### config.mk
export PLATFORM = asap7
export DESIGN_NAME = hazard_stall_ctrl
export DESIGN_NICKNAME = d
export VERILOG_FILES = /design/src/rtl/hazard_stall_ctrl.sv
export SDC_FILE = /design/constraint.sdc
export NUM_CORES = 1
export LEC_CHECK = 0
export ABC_AREA = 1
export BUFFER_PORTS_ARGS = -buffer_cell BUFx2_ASAP7_75t_R
export CAP_MARGIN = 25
export CORE_MARGIN = 1.2
export CORE_UTILIZATION = 62
export CORNER = WC
export DETAILED_ROUTE_END_ITERATION = 12
export GPL_TIMING_DRIVEN = 0
export PLACE_DENSITY = 0.88
export SETUP_SLACK_MARGIN = 50.0
export SKIP_LAST_GASP = 1
export SYNTH_ARGS = -nofsm -noshare
export SYNTH_HDL_FRONTEND = slang
export SYNTH_SLANG_ARGS = --single-unit
### constraint.sdc
# times in ps, capacitances in fF
create_clock -name clk -period 860 [get_ports clk]
set_clock_uncertainty 10 [all_clocks]
set_input_delay 86 -clock clk [delete_from_list [all_inputs] [get_ports clk]]
set_output_delay 86 -clock clk [all_outputs]
set_load 2 [all_outputs]
### src/rtl/hazard_stall_ctrl.sv
`default_nettype none
// ============================================================================
// Module   : hazard_stall_ctrl
// Purpose  : Pipeline sequencing controller for the 5-stage core. It decides
//            when the F/D stages freeze (stall) and when a bubble is loaded
//            into the D/E register (clr_E). Two stall sources are handled:
//              * register data hazards that forwarding cannot cover, i.e. the
//                D instruction needs an operand sooner than a producer in E
//                or M can deliver it (Tuse < Tnew);
//              * occupancy of the multi-cycle mult/div unit (MDU).
//            The block also owns the MDU busy counter and a saturating
//            count of stalled cycles for performance monitoring.
//            Producers with Tnew == 0 are left to the forwarding unit.
//
// Ports    :
//   clk          in   1   core clock
//   reset        in   1   synchronous, active-high
//   A1_D         in   5   rs index of the D-stage instruction
//   A2_D         in   5   rt index of the D-stage instruction
//   Tuse_RS_D    in   2   cycles until rs is consumed (3 = unused)
//   Tuse_RT_D    in   2   cycles until rt is consumed (3 = unused)
//   md_use_D     in   1   D instruction touches the MDU / HI / LO
//   A3_E         in   5   destination register of the E instruction
//   RegWrite_E   in   1   E instruction writes the register file
//   Tnew_E       in   2   E result ready in N cycles
//   A3_M         in   5   destination register of the M instruction
//   RegWrite_M   in   1   M instruction writes the register file
//   Tnew_M       in   2   M result ready in N cycles
//   md_start_E   in   1   mult/div issuing in E this cycle
//   md_is_div_E  in   1   1 = div, 0 = mult (qualifies md_start_E)
//   flush        in   1   exception / interrupt flush request
//   stall        out  1   freeze PC and F/D register
//   clr_E        out  1   load a bubble into D/E
//   md_busy      out  1   MDU occupied
//   stall_cycles out  32  saturating count of cycles with stall = 1
//
// Revision : 1.0  initial release
// ============================================================================
module hazard_stall_ctrl #(
  parameter int MULT_CYCLES = 5,
  parameter int DIV_CYCLES  = 10,
  parameter int CNT_W       = 4
) (
  input  logic        clk,
  input  logic        reset,
  input  logic [4:0]  A1_D,
  input  logic [4:0]  A2_D,
  input  logic [1:0]  Tuse_RS_D,
  input  logic [1:0]  Tuse_RT_D,
  input  logic        md_use_D,
  input  logic [4:0]  A3_E,
  input  logic        RegWrite_E,
  input  logic [1:0]  Tnew_E,
  input  logic [4:0]  A3_M,
  input  logic        RegWrite_M,
  input  logic [1:0]  Tnew_M,
  input  logic        md_start_E,
  input  logic        md_is_div_E,
  input  logic        flush,
  output logic        stall,
  output logic        clr_E,
  output logic        md_busy,
  output logic [31:0] stall_cycles
);

  // --------------------------------------------------------------------------
  // Constants
  // --------------------------------------------------------------------------
  localparam logic [CNT_W-1:0] C_MULT_LOAD = CNT_W'(MULT_CYCLES);
  localparam logic [CNT_W-1:0] C_DIV_LOAD  = CNT_W'(DIV_CYCLES);
  localparam logic [1:0]       C_TUSE_NONE = 2'd3;
  localparam logic [31:0]      C_SC_MAX    = 32'hFFFF_FFFF;

  // --------------------------------------------------------------------------
  // State
  // --------------------------------------------------------------------------
  logic [CNT_W-1:0] mdu_cnt_q;
  logic [CNT_W-1:0] mdu_cnt_d;
  logic [31:0]      stall_cycles_q;
  logic [31:0]      stall_cycles_d;

  // --------------------------------------------------------------------------
  // Hazard detection
  // --------------------------------------------------------------------------
  logic rs_live;
  logic rt_live;
  logic rs_hz_e;
  logic rs_hz_m;
  logic rt_hz_e;
  logic rt_hz_m;
  logic rs_hz;
  logic rt_hz;
  logic md_hz;
  logic hz_any;

  always_comb begin
    // An operand only matters if it names a real register ($0 is hardwired
    // to zero) and the instruction actually reads it (Tuse != 3).
    rs_live = (A1_D != 5'd0) && (Tuse_RS_D != C_TUSE_NONE);
    rt_live = (A2_D != 5'd0) && (Tuse_RT_D != C_TUSE_NONE);

    // A producer blocks the consumer when its result arrives later than the
    // consumer needs it. Tnew == 0 can never satisfy Tuse < Tnew, so
    // forwardable producers fall out of this comparison naturally.
    rs_hz_e = RegWrite_E && (A1_D == A3_E) && (Tuse_RS_D < Tnew_E);
    rs_hz_m = RegWrite_M && (A1_D == A3_M) && (Tuse_RS_D < Tnew_M);
    rt_hz_e = RegWrite_E && (A2_D == A3_E) && (Tuse_RT_D < Tnew_E);
    rt_hz_m = RegWrite_M && (A2_D == A3_M) && (Tuse_RT_D < Tnew_M);

    // Either stage alone is enough; the younger E match is not required to
    // shadow the M match here because both must be waited out anyway.
    rs_hz = rs_live && (rs_hz_e || rs_hz_m);
    rt_hz = rt_live && (rt_hz_e || rt_hz_m);

    // md_start_E counts as busy too: md_busy only rises the cycle after the
    // issue, so without it a back-to-back MDU instruction would slip through.
    md_hz = md_use_D && (md_busy || md_start_E);

    hz_any = rs_hz || rt_hz || md_hz;
  end

  // --------------------------------------------------------------------------
  // Pipeline control outputs (purely combinational, same-cycle)
  // --------------------------------------------------------------------------
  always_comb begin
    // A flush wins over any stall: the F/D contents are being discarded, so
    // freezing them would be pointless; E still receives a bubble.
    stall = !reset && !flush && hz_any;
    clr_E = stall || flush;
  end

  // --------------------------------------------------------------------------
  // MDU occupancy counter
  // --------------------------------------------------------------------------
  always_comb begin
    mdu_cnt_d = mdu_cnt_q;
    if (md_start_E && !flush && !reset) begin
      // A start while already busy simply reloads; the hazard logic keeps
      // this from happening in normal operation.
      mdu_cnt_d = md_is_div_E ? C_DIV_LOAD : C_MULT_LOAD;
    end else if (mdu_cnt_q != '0) begin
      // A flush does not abort an operation already in flight.
      mdu_cnt_d = mdu_cnt_q - 1'b1;
    end
  end

  assign md_busy = (mdu_cnt_q != '0);

  // --------------------------------------------------------------------------
  // Stall-cycle performance counter (saturating, never wraps)
  // --------------------------------------------------------------------------
  always_comb begin
    stall_cycles_d = stall_cycles_q;
    if (stall && (stall_cycles_q != C_SC_MAX)) begin
      stall_cycles_d = stall_cycles_q + 32'd1;
    end
  end

  assign stall_cycles = stall_cycles_q;

  // --------------------------------------------------------------------------
  // Registers
  // --------------------------------------------------------------------------
  always_ff @(posedge clk) begin
    if (reset) begin
      mdu_cnt_q      <= '0;
      stall_cycles_q <= '0;
    end else begin
      mdu_cnt_q      <= mdu_cnt_d;
      stall_cycles_q <= stall_cycles_d;
    end
  end

endmodule
`default_nettype wire

# Word level (Yosys, flattened, before mapping)
# Cells that the tools add are included.
word_totals:
  ff_bits: 36
  inputBits: 36
  latchBits: 0
  out_inout_bits: 35
  n_memories: 0
  wordCells: 48
  mem_bits_ro: 0
  ramBits: 0
classes:
  shift: 0
  div_mod_pow: 0
  mul: 0
  add_sub_neg: 2
  n_eq_ne: 7
  muxes: 3
  bitwise_logic: 0
  n_lt_le_gt_ge: 4
  n_reduce_logical: 30
op_table:
  columns: ["operator", "n"]
  rows:
  - ["$add 32x1->32 const B", 1]
  - ["$ne 32x32->1 const B", 1]
  - ["$eq 5x5->1", 4]
  - ["$logic_and 1x1->1", 18]
  - ["$mux 4", 3]
  - ["$reduce_bool 5->1", 2]
  - ["$lt 2x2->1", 4]
  - ["$logic_or 1x1->1", 6]
  - ["$ne 2x2->1 const B", 2]
  - ["$reduce_bool 4->1", 1]
  - ["$sub 4x1->4 const B", 1]
  - ["$logic_not 1->1", 2]
  - ["$reduce_bool 2->1", 1]

# Logic depth before layout (Yosys ltp)
# Gate-level depths: netlist of the first run.
logic_depth:
  ltp_word: 9
  mapped_depth: 12
  ltp_nobuf: 11

# Worst setup path after synthesis of the first run
# OpenSTA, ideal clock, no wires.
synth_path:
  kind: "input to output"
  startpoint: "input port Tuse_RT_D[1]"
  endpoint: "output port clr_E"
  path_stages: 11
  setup_slack_ps: 366.2
  required_time_ps: 764.0
  n_path_buf: 3
  arrival_ps: 397.8
  cell_sequence: "BUFx2 INVx1 AOI22x1 NOR3x1 NAND2x1 NAND2x1 AOI21x1 AOI21x1 BUFx12f BUFx12f OR2x2"
synth_via:
  elab_chain_cells: 8
  elab_cells_between_ends: 12
  classes_between: "order compare: 2; eq/ne: 1; reduce/logical: 9"
synth_lines:
  columns: ["element", "line", "text"]
  rows:
  - ["start: declaration", "49", "input logic [1:0] Tuse_RT_D,"]
  - ["$lt 2x2->1, on equally long branches", "107, 108", null]
  - ["$logic_and 1x1->1, on equally long branches", "107, 108", null]
  - ["$logic_or 1x1->1", "113", "rt_hz = rt_live && (rt_hz_e || rt_hz_m);"]
  - ["$logic_and 1x1->1 *", "113", null]
  - ["$logic_or 1x1->1 * (2 in a row)", "119", "hz_any = rs_hz || rt_hz || md_hz;"]
  - ["$logic_and 1x1->1 *", "128", "stall = !reset && !flush && hz_any;"]
  - ["named net stall", "60", "output logic stall,"]
  - ["$logic_or 1x1->1 *", "129", "clr_E = stall || flush;"]
  - ["end: declaration", "61", "output logic clr_E,"]
# Mark *: on every way through the listed nets, which the timed path passes. The rest lies on a longest branch.

# Final worst setup path of the first run
layout_path:
  startpoint: "register mdu_cnt_q[0]"
  endpoint: "output port clr_E"
layout_via:
  elab_chain_cells: 6
layout_lines:
  columns: ["element", "line", "text"]
  rows:
  - ["start: declaration", "77", "logic [CNT_W-1:0] mdu_cnt_q;"]
  - ["start signal: assignment", "169", "mdu_cnt_q <= mdu_cnt_d;"]
  - ["$reduce_bool 4->1", "147", "assign md_busy = (mdu_cnt_q != '0);"]
  - ["$logic_or 1x1->1", "117", "md_hz = md_use_D && (md_busy || md_start_E);"]
  - ["$logic_and 1x1->1", "117", null]
  - ["$logic_or 1x1->1", "119", null]
  - ["$logic_and 1x1->1", "128", null]
  - ["$logic_or 1x1->1", "129", null]
# No other way between the ends.

==> flow_metrics.py, run 1 <==
metrics = {
    "place": {
        "port_buffers": 68,
        "hpwlAfterDp_um": 792,
        "gp_congestion": 0.520,
        "placed_area_sq_um": 58.9,
        "placed_cells": 535,
    },
    "drt": {
        "drtIter0Drc": 79,
        "vias": 3589,
        "dr.pass1.iters": 4,
        "wl_m3_um": 470,
        "ant_nets": 0,
        "wl_per_cell_um": 1.75,
        "via_per_inst": 6.61,
        "drc": 0,
        "m2_length_um": 364,
        "wl_m4_um": 76,
        "wirelength_um": 950,
    },
    "worst_hold_path": {
        "min_path_type": "input port to flip-flop",
    },
    "grt": {
        "grt_max_degree": 12,
        "grt_pass1_vias": 3567,
        "grt_overflow": 0,
        "grt_pass1_wl_um": 1590,
        "track_usage_pct": 8.89,
    },
    "sta": {
        "max-slew-margin-rel_pct": 67.9,
        "max_clock_freq_mhz": 1680,
        "finalHoldViolations": 0,
        "rsz0062_at_grt": "no",
        "finalMaxSlewViolations": 0,
        "finalCriticalPeriod_ps": 594,
        "period_share_pct": 69.0,
        "fin_setup_tns_ps": 0,
        "setup_viol": 0,
        "worst_pin_slew_ps": 103,
    },
    "run_status": {
        "status": "finished, final reports clean",
    },
    "finish": {
        "final_cell_mix": "BUFx2, AOI21x1, INVx1, NAND3x1, NOR2x1",
        "synthToLayoutAreaGrowth_pct": 15.1,
        "design_area_sq_um": 59.9,
        "fin_nets": 512,
        "diodes": 0,
        "final_common_cell": "BUFx2",
        "layout-drive-gt1-share_pct": 39.8,
        "fillers": 428,
        "fin_cells": 543,
    },
    "cts": {
        "clockRootBuffer": "BUFx2",
        "cts_setup_buffers": 0,
        "clkLatencyLatePin_ps": 82,
        "cts_hold_buf": 0,
        "clock-sinks": 36,
        "cts-buffers-inserted": 5,
        "cts_resized": 0,
        "clk_path_buf_depth": 2,
        "htree_levels": 2,
        "cts_tree": "built",
        "clk_pin_slew_ps": 57,
    },
    "synth": {
        "synth_flop_cell": "DFFHQNx1",
        "seq_area_frac_synth_pct": 20.2,
        "synthesis.nets": 437,
        "synth.area.top_cells": "DFFHQNx1, NAND3x1, AOI21x1",
        "async_reset_ff_share_pct": 0,
        "synth_cells": 401,
        "synth_top_area_cell": "DFFHQNx1",
        "synth_top_area_share_pct": 20.2,
        "synthesis.area_sq_um": 52.1,
        "ys_types": 34,
        "syn_area_per_cell_sq_um": 0.130,
        "yosysWarnings": 1,
        "ys_seq_elements": 36,
    },
    "pwr": {
        "max-vdd-ir-drop_mv": 0.799,
        "pwr_density_cell_nw_per_um2": 1820,
        "p_leak_nw": 821,
    },
    "floorplanning": {
        "die_x_um": 11.6,
        "ios": 71,
        "die_h_um": 11.6,
        "die-area_sq_um": 134,
        "placementRows": 33,
        "start_util_pct": 64.4,
        "placeableCoreArea_sq_um": 80.8,
    },
    "critical_path": {
        "critPathKind": "flip-flop to output port",
        "cp_max_fo": 10,
        "crit_path_end_kind": "output port",
        "cp-start-kind": "flip-flop",
        "worstPathArrival_ps": 498,
        "required_ps": 764,
    },
    "job": {
        "cap_viol_max_count": 0,
    },
}
per-layer routing:
layer	share of wire, %	up-vias	global-route usage, %
M1	-	1445	-
M2	38	1928	19.2
M3	49	175	18.3
M4	8.0	41	2.72
M5	4.1	0	2.84
M6	0	0	0
M7	0	-	0
registers in the layout, summed over array words and instances, names as in the netlist:
signal	cells
mdu_cnt_q	4
stall_cycles	32
final timing paths:
check | startpoint | to | slack, ps | cells past startpoint
max | mdu_cnt_q[0] | clr_E | 266 | 9
min | reset | stall_cycles[31] | 10 | 2
max reg2reg | stall_cycles[0] | stall_cycles[17] | 348 | 9
min reg2reg | stall_cycles[31] | stall_cycles[31] | 73 | 1
cell type report:
class | instances | area, sq um | area share [%]
multi-input cells | 283 | 34.1 | 56.9
clock buffers | 8 | 0.991 | 1.65
plain buffers | 19 | 4.14 | 6.91
repair buffers | 68 | 4.96 | 8.27
flip-flops and latches | 36 | 10.5 | 17.5
inverters | 63 | 3.31 | 5.52
well taps | 66 | 1.92 | 3.21
synthesized netlist by cell type, types with 3 or more instances:
cell type and number:
AOI21x1 46, INVx1 37, NAND3x1 37, NOR2x1 37, DFFHQNx1 36, OAI21x1 34, NAND2x1 26, XOR2x2 26
INVx2 24, AND2x2 15, BUFx12f 13, AND3x1 12, XNOR2x2 12, AO21x1 6, OA21x2 5, BUFx6f 4
AOI22x1 3, NOR3x1 3
per-stage QoR:
step	power [mW]	worst slack [ps]	utilization [%]	hold WS, ps
6_report	0.109	266	74.1	10.2
5_1_grt	0.112	246	74.1	3.52
4_1_cts	0.109	263	74.1	7.51
3_5_place_dp	0.0807	307	72.9	73.7
3_3_place_gp	0.0802	309	72.9	73.4
2_1_floorplan	0.0736	366	-	71.2
worst max-delay path, stage by stage (launching register included):
cell and delay (ps):
DFFHQNx1 101, AND3x1 53, NAND2x1 30, OA21x2 47, AOI21x1 22, AOI21x1 23, BUFx12f 37, BUFx12f 32
OR2x2 37, BUFx2 34
power by group:
part	switching (mW)	total, mW	leakage [nW]	internal, mW
Clock	0.0138	0.0301	17.4	0.0163
Sequential	0.00147	0.0434	91.1	0.0418
Combinational	0.0172	0.0355	712	0.0176
Total	0.0325	0.109	821	0.0757
cell families (layout without fill, tap and decap cells):
kind of cell           count (synthesis)  after routing  share of synthesized area [%]
AND/OR/NAND/NOR                      145            145                           31.4
AO/OA/AOI/OAI                        100            100                           22.4
buffers and inverters                 82            158                           14.3
XOR/XNOR                              38             38                           11.7
flip-flops                            36             36                           20.2
Power figures use the tool's default switching activity.
==> run 2, diff against run 1 <==
- CORE_UTILIZATION: 62 -> 52
- PLACE_DENSITY: 0.88 -> 0.79
- clock period: 860 -> 480 ps (I/O delays scaled with it)
==> run 2 against run 1 <==
  * Worst setup slack worse by 290 ps
  * The run now ends with negative setup slack unresolved
  * Flip-flop and latch count unchanged
  * Combinational power up 99%
==> flow_metrics.py, run 2 (synthesis results as in run 1) <==
metrics = {
    "run_status": {
        "status": "complete, but fails checks",
        "violations": "negative setup slack",
    },
    "drt": {
        "drtIter0Drc": 64,
        "drc": 0,
        "wl_per_cell_um": 1.80,
        "wirelength_um": 1080,
        "ant_nets": 0,
        "dr.pass1.iters": 3,
        "vias": 3814,
        "via_per_inst": 6.36,
    },
    "sta": {
        "period_share_pct": 105,
        "max_clock_freq_mhz": 1990,
        "setup_viol": 2,
        "fin_ws_ps": -23.5,
        "max-slew-margin-rel_pct": 70.4,
        "rsz0062_at_grt": "yes",
        "fin_setup_tns_ps": -37.3,
        "finalCriticalPeriod_ps": 503,
        "whs_ps": 17.5,
        "worst_pin_slew_ps": 94.7,
        "finalHoldViolations": 0,
        "finalMaxSlewViolations": 0,
    },
    "finish": {
        "layout-drive-gt1-share_pct": 47.3,
        "fin_nets": 564,
        "largest_reg_flops": 32,
        "final_common_cell": "BUFx2",
        "diodes": 0,
        "design_area_sq_um": 65.8,
        "fillers": 466,
        "seqCellArea_sq_um": 10.5,
        "final_cell_mix": "BUFx2, AOI21x1, INVx1",
        "fin_cells": 600,
        "synthToLayoutAreaGrowth_pct": 26.4,
        "multi_input_area_sq_um": 35.0,
    },
    "place": {
        "placed_cells": 541,
        "port_buffers": 68,
        "hpwlAfterDp_um": 797,
        "placed_area_sq_um": 59.2,
        "gp_congestion": 0.535,
    },
    "grt": {
        "grt_pass1_vias": 3808,
        "grt_pass1_wl_um": 1760,
        "grt_max_degree": 11,
        "grt_most_used_layer": "M2",
        "grt_overflow": 0,
        "grt_util_m3_pct": 18.0,
        "track_usage_pct": 8.81,
        "use_m4_pct": 2.36,
        "grt_util_m2_pct": 19.9,
    },
    "worst_hold_path": {
        "min_path_type": "input port to flip-flop",
        "min_from": "reset",
        "holdPathStages": 4,
    },
    "pwr": {
        "max-vdd-ir-drop_mv": 1.51,
        "p_leak_nw": 992,
        "pwr_density_cell_nw_per_um2": 2810,
    },
    "critical_path": {
        "reg2reg_from": "stall_cycles[2]",
        "ff2ff_path_depth": 10,
        "required_ps": 422,
        "cp-start-kind": "flip-flop",
        "crit_start": "mdu_cnt_q[2]",
        "worstPathArrival_ps": 445,
        "cp_max_fo": 2,
        "crit_path_end_kind": "output port",
        "critPathKind": "flip-flop to output port",
    },
    "floorplanning": {
        "start_util_pct": 53.9,
        "die_x_um": 12.4,
        "ios": 71,
        "placementRows": 36,
        "die-area_sq_um": 154,
        "placeableCoreArea_sq_um": 96.6,
        "die_h_um": 12.4,
    },
    "cts": {
        "clock-sinks": 36,
        "clk_path_buf_depth": 2,
        "cts_tree": "built",
        "cts-buffers-inserted": 5,
        "clk_pin_slew_ps": 50,
        "htree_levels": 2,
        "clockRootBuffer": "BUFx2",
        "clkLatencyLatePin_ps": 82,
    },
    "job": {
        "cap_viol_max_count": 0,
    },
}
[run 2: routing by layer]
layer  part of all wire, %  wire length (um)  vias up
M7                       0                 0        -
M6                       0                 0        0
M5                     4.0                43        0
M4                     7.5                81       47
M3                      49               533      173
M2                      39               422     2049
M1                       -                 -     1545
[run 2: worst max-delay path: stages (launching register included)]
cell      delay [ps]
DFFHQNx1          89
AND3x1            48
NAND2x1           19
OA21x2            42
AOI21x1           21
AOI21x1           18
BUFx12            40
BUFx12f           25
OR2x2             35
BUFx6f            27
[run 2: final timing paths]
kind,endpoint,slack [ps]
hold reg to reg,stall_cycles[31],78
setup / recovery,clr_E,-23
hold / removal,mdu_cnt_q[0],17
setup reg to reg,stall_cycles[22],33
[run 2: per-stage QoR]
step / util [%] / setup WS [ps] / power [mW]
finish: 68.1 / -23.5 / 0.185
global route: 68.1 / -42.0 / 0.191
CTS: 67.4 / -31.2 / 0.186
detailed placement: 61.3 / -12.9 / 0.144
global placement: 61.3 / -11.6 / 0.143
floorplan: - / 21.2 / 0.131
[run 2: power breakdown]
group          internal, mW  leakage [nW]  switching [mW]
sequential           0.0749          91.1         0.00158
clock                0.0142          8.49          0.0236
combinational        0.0366           892          0.0333
total                 0.126           992          0.0584
[run 2: layout make-up]
cell class,count,share of cell area (%)
Multi-Input combinational cell,283,53.2
Sequential cell,36,16.0
Tap cell,72,3.19
Timing Repair Buffer,120,15.5
Buffer,19,6.25
Inverter,63,5.03
Clock buffer,7,0.908
[run 2: repair_timing]
item,4_1_cts,5_1_grt
setup endpoints to repair,33,34
resized for setup,31,9
pin swaps,19,12
setup buffers,42,4
cloned,4,0
hold buffers,2,0
hold endpoints to repair,18,0
==> run 3, diff against run 2 <==
--- a/config.mk
+++ b/config.mk
@@ -10,9 +10,10 @@
 export CAP_MARGIN = 25
 export CORE_MARGIN = 1.2
-export CORE_UTILIZATION = 52
+export CORE_UTILIZATION = 45
 export CORNER = WC
+export CTS_BUF_LIST = BUFx2_ASAP7_75t_R BUFx4_ASAP7_75t_R BUFx8_ASAP7_75t_R
 export DETAILED_ROUTE_END_ITERATION = 12
 export GPL_TIMING_DRIVEN = 0
-export PLACE_DENSITY = 0.79
+export PLACE_DENSITY = 0.7
 export SETUP_SLACK_MARGIN = 50.0
 export SKIP_LAST_GASP = 1
==> constraint.sdc (replaced) <==
# times in ps, capacitances in fF
create_clock -name clk -period 480 [get_ports clk]
set_clock_uncertainty 10 [all_clocks]
set_input_delay 120 -clock clk [delete_from_list [all_inputs] [get_ports clk]]
set_output_delay 120 -clock clk [all_outputs]
set_load 2 [all_outputs]
==> run 3 against run 2 <==
  * The run still ends with negative setup slack unresolved
  * Maximum frequency decreased by 13%
  * Sequential power increased by 0.5%
  * Register-to-register slack about the same
  * Power increased by 15%
  * Core utilization decreased by 6.9 points
  * Critical endpoint unchanged
  * Highest routed layer unchanged
==> flow_metrics.py, run 3 (synthesis results as in run 1) <==
metrics = {
    "sta": {
        "finalCriticalPeriod_ps": 579,
        "period_share_pct": 121,
        "finalHoldViolations": 0,
        "fin_ws_ps": -99.5,
        "max_clock_freq_mhz": 1730,
        "rsz0062_at_grt": "yes",
        "finalMaxSlewViolations": 0,
        "worst_pin_slew_ps": 81.8,
        "max-slew-margin-rel_pct": 74.4,
        "setup_viol": 2,
    },
    "grt": {
        "grt_max_degree": 11,
        "track_usage_pct": 7.69,
        "grt_overflow": 0,
        "grt_pass1_wl_um": 1780,
        "grt_pass1_vias": 3706,
    },
    "drt": {
        "via_per_inst": 6.17,
        "dr.pass1.iters": 4,
        "drc": 0,
        "wl_m3_um": 532,
        "wl_per_cell_um": 1.76,
        "ant_nets": 0,
        "wirelength_um": 1060,
        "drtIter0Drc": 61,
        "wl_m4_um": 67,
        "vias": 3712,
        "m2_length_um": 413,
    },
    "floorplanning": {
        "ios": 71,
        "die-area_sq_um": 173,
        "die_x_um": 13.2,
        "die_h_um": 13.2,
        "start_util_pct": 46.2,
        "placeableCoreArea_sq_um": 113,
        "placementRows": 39,
    },
    "place": {
        "placed_cells": 547,
        "gp_congestion": 0.538,
        "port_buffers": 68,
        "placed_area_sq_um": 62.0,
        "hpwlAfterDp_um": 815,
    },
    "critical_path": {
        "cp_max_fo": 3,
        "crit_family": "buffers and inverters",
        "slowest_delay_ps": 55,
        "crit_path_frequent_cell": "NAND2x1",
        "worstPathArrival_ps": 449,
        "reg2reg_from": "stall_cycles[2]",
        "cp-start-kind": "input port",
        "cp_cell_sequence": "BUFx2 > XNOR2x2 > NAND2x1 > NOR2x1 > NAND2x1 > NAND2x1 > AOI21x1 > AOI21x1 > BUFx12 > BUFx12f > OR2x2 > BUFx6f",
        "cp_slowest_cell": "XNOR2x2",
        "required_ps": 350,
        "critPathKind": "input port to output port",
        "crit_path_end_kind": "output port",
        "crit_start": "A3_M[3]",
        "path_buf_inv": 4,
    },
    "finish": {
        "largest_reg_flops": 32,
        "design_area_sq_um": 69.0,
        "final_common_cell": "BUFx2",
        "fin_nets": 560,
        "synthToLayoutAreaGrowth_pct": 32.5,
        "fillers": 596,
        "layout-drive-gt1-share_pct": 51.5,
        "final_util_pct": 61.3,
        "diodes": 0,
        "fin_cells": 602,
        "final_cell_mix": "BUFx2, AOI21x1, DFFHQNx1",
    },
    "worst_hold_path": {
        "min_path_type": "input port to flip-flop",
        "min_from": "reset",
    },
    "run_status": {
        "status": "complete, but fails checks",
        "violations": "negative setup slack",
    },
    "cts": {
        "cts_tree": "built",
        "cts-buffers-inserted": 5,
        "clk_pin_slew_ps": 32,
        "clkLatencyLatePin_ps": 81,
        "clk_path_buf_depth": 2,
        "cts_hold_buf": 0,
        "clockRootBuffer": "BUFx4",
        "htree_levels": 2,
        "clock-sinks": 36,
    },
    "pwr": {
        "pwr_density_cell_nw_per_um2": 3070,
        "power_mw": 0.212,
        "max-vdd-ir-drop_mv": 1.29,
        "p_leak_nw": 993,
    },
    "job": {
        "cap_viol_max_count": 0,
    },
}
-- run 3: cell types whose count changed in the layout (fill, tap and decap cells not counted), sizes merged --
cell | previous run | this run
BUF | 146 | 142
-- run 3: final cells by class --
type | count | area, sq um | area share [%]
Buffer | 19 | 4.42 | 6.40
Clock buffer | 7 | 0.860 | 1.25
Inverter | 63 | 3.44 | 4.99
Multi-Input combinational cell | 283 | 37.1 | 53.8
Sequential cell | 36 | 10.5 | 15.2
Tap cell | 78 | 2.27 | 3.30
Timing Repair Buffer | 116 | 10.4 | 15.1
-- run 3: worst reg2reg max path, stage by stage (launching register included) --
cell	delay [ps]
DFFHQNx1	110
INVx8	20
NAND2x2	29
INVx1	16
AND2x2	48
NAND2x2	37
NOR2x2	27
AND2x2	40
XOR2x2	55
NAND3x2	17
AOI21x1	17
-- run 3: per-stage QoR --
step	hold slack (ps)	worst slack, ps	setup TNS, ps
6_report	52.4	-99.5	-198
5_1_grt	48.2	-111	-222
4_1_cts	50.8	-100	-200
3_5_place_dp	75.3	-144	-1189
3_3_place_gp	73.7	-143	-1226
2_1_floorplan	71.2	-64.0	-87.0
-- run 3: where the power goes --
| part | internal [mW] | leakage (nW) | switching, mW |
|---|---|---|---|
| clock | 0.0257 | 14.9 | 0.0234 |
| combinational | 0.0470 | 887 | 0.0382 |
| sequential | 0.0752 | 91.1 | 0.00165 |
| total | 0.148 | 993 | 0.0632 |
-- run 3: final timing paths --
kind | endpoint | slack [ps] | depth (start not counted)
worst min register to register | stall_cycles[31] | 76 | 1
worst max-delay path | clr_E | -99 | 12
worst max register to register | stall_cycles[22] | 34 | 10
worst min-delay path | stall_cycles[18] | 52 | 2
-- run 3: repair_timing --
item | in CTS | in global routing
resized for setup | 55 | 7
endpoints found under the setup margin | 34 | 34
pin swaps | 37 | 11
setup buffers | 37 | 7
gates cloned | 4 | 0
-- run 3: per-layer routing --
metal / global-route usage [%] / share of wire, % / up-vias
M2: 16.7 / 39 / 1999
M4: 1.87 / 6.3 / 48
M1: - / - / 1522
M7: 0 / 0 / -
M5: 2.43 / 4.2 / 0
M3: 16.2 / 50 / 143
M6: 0 / 0 / 0
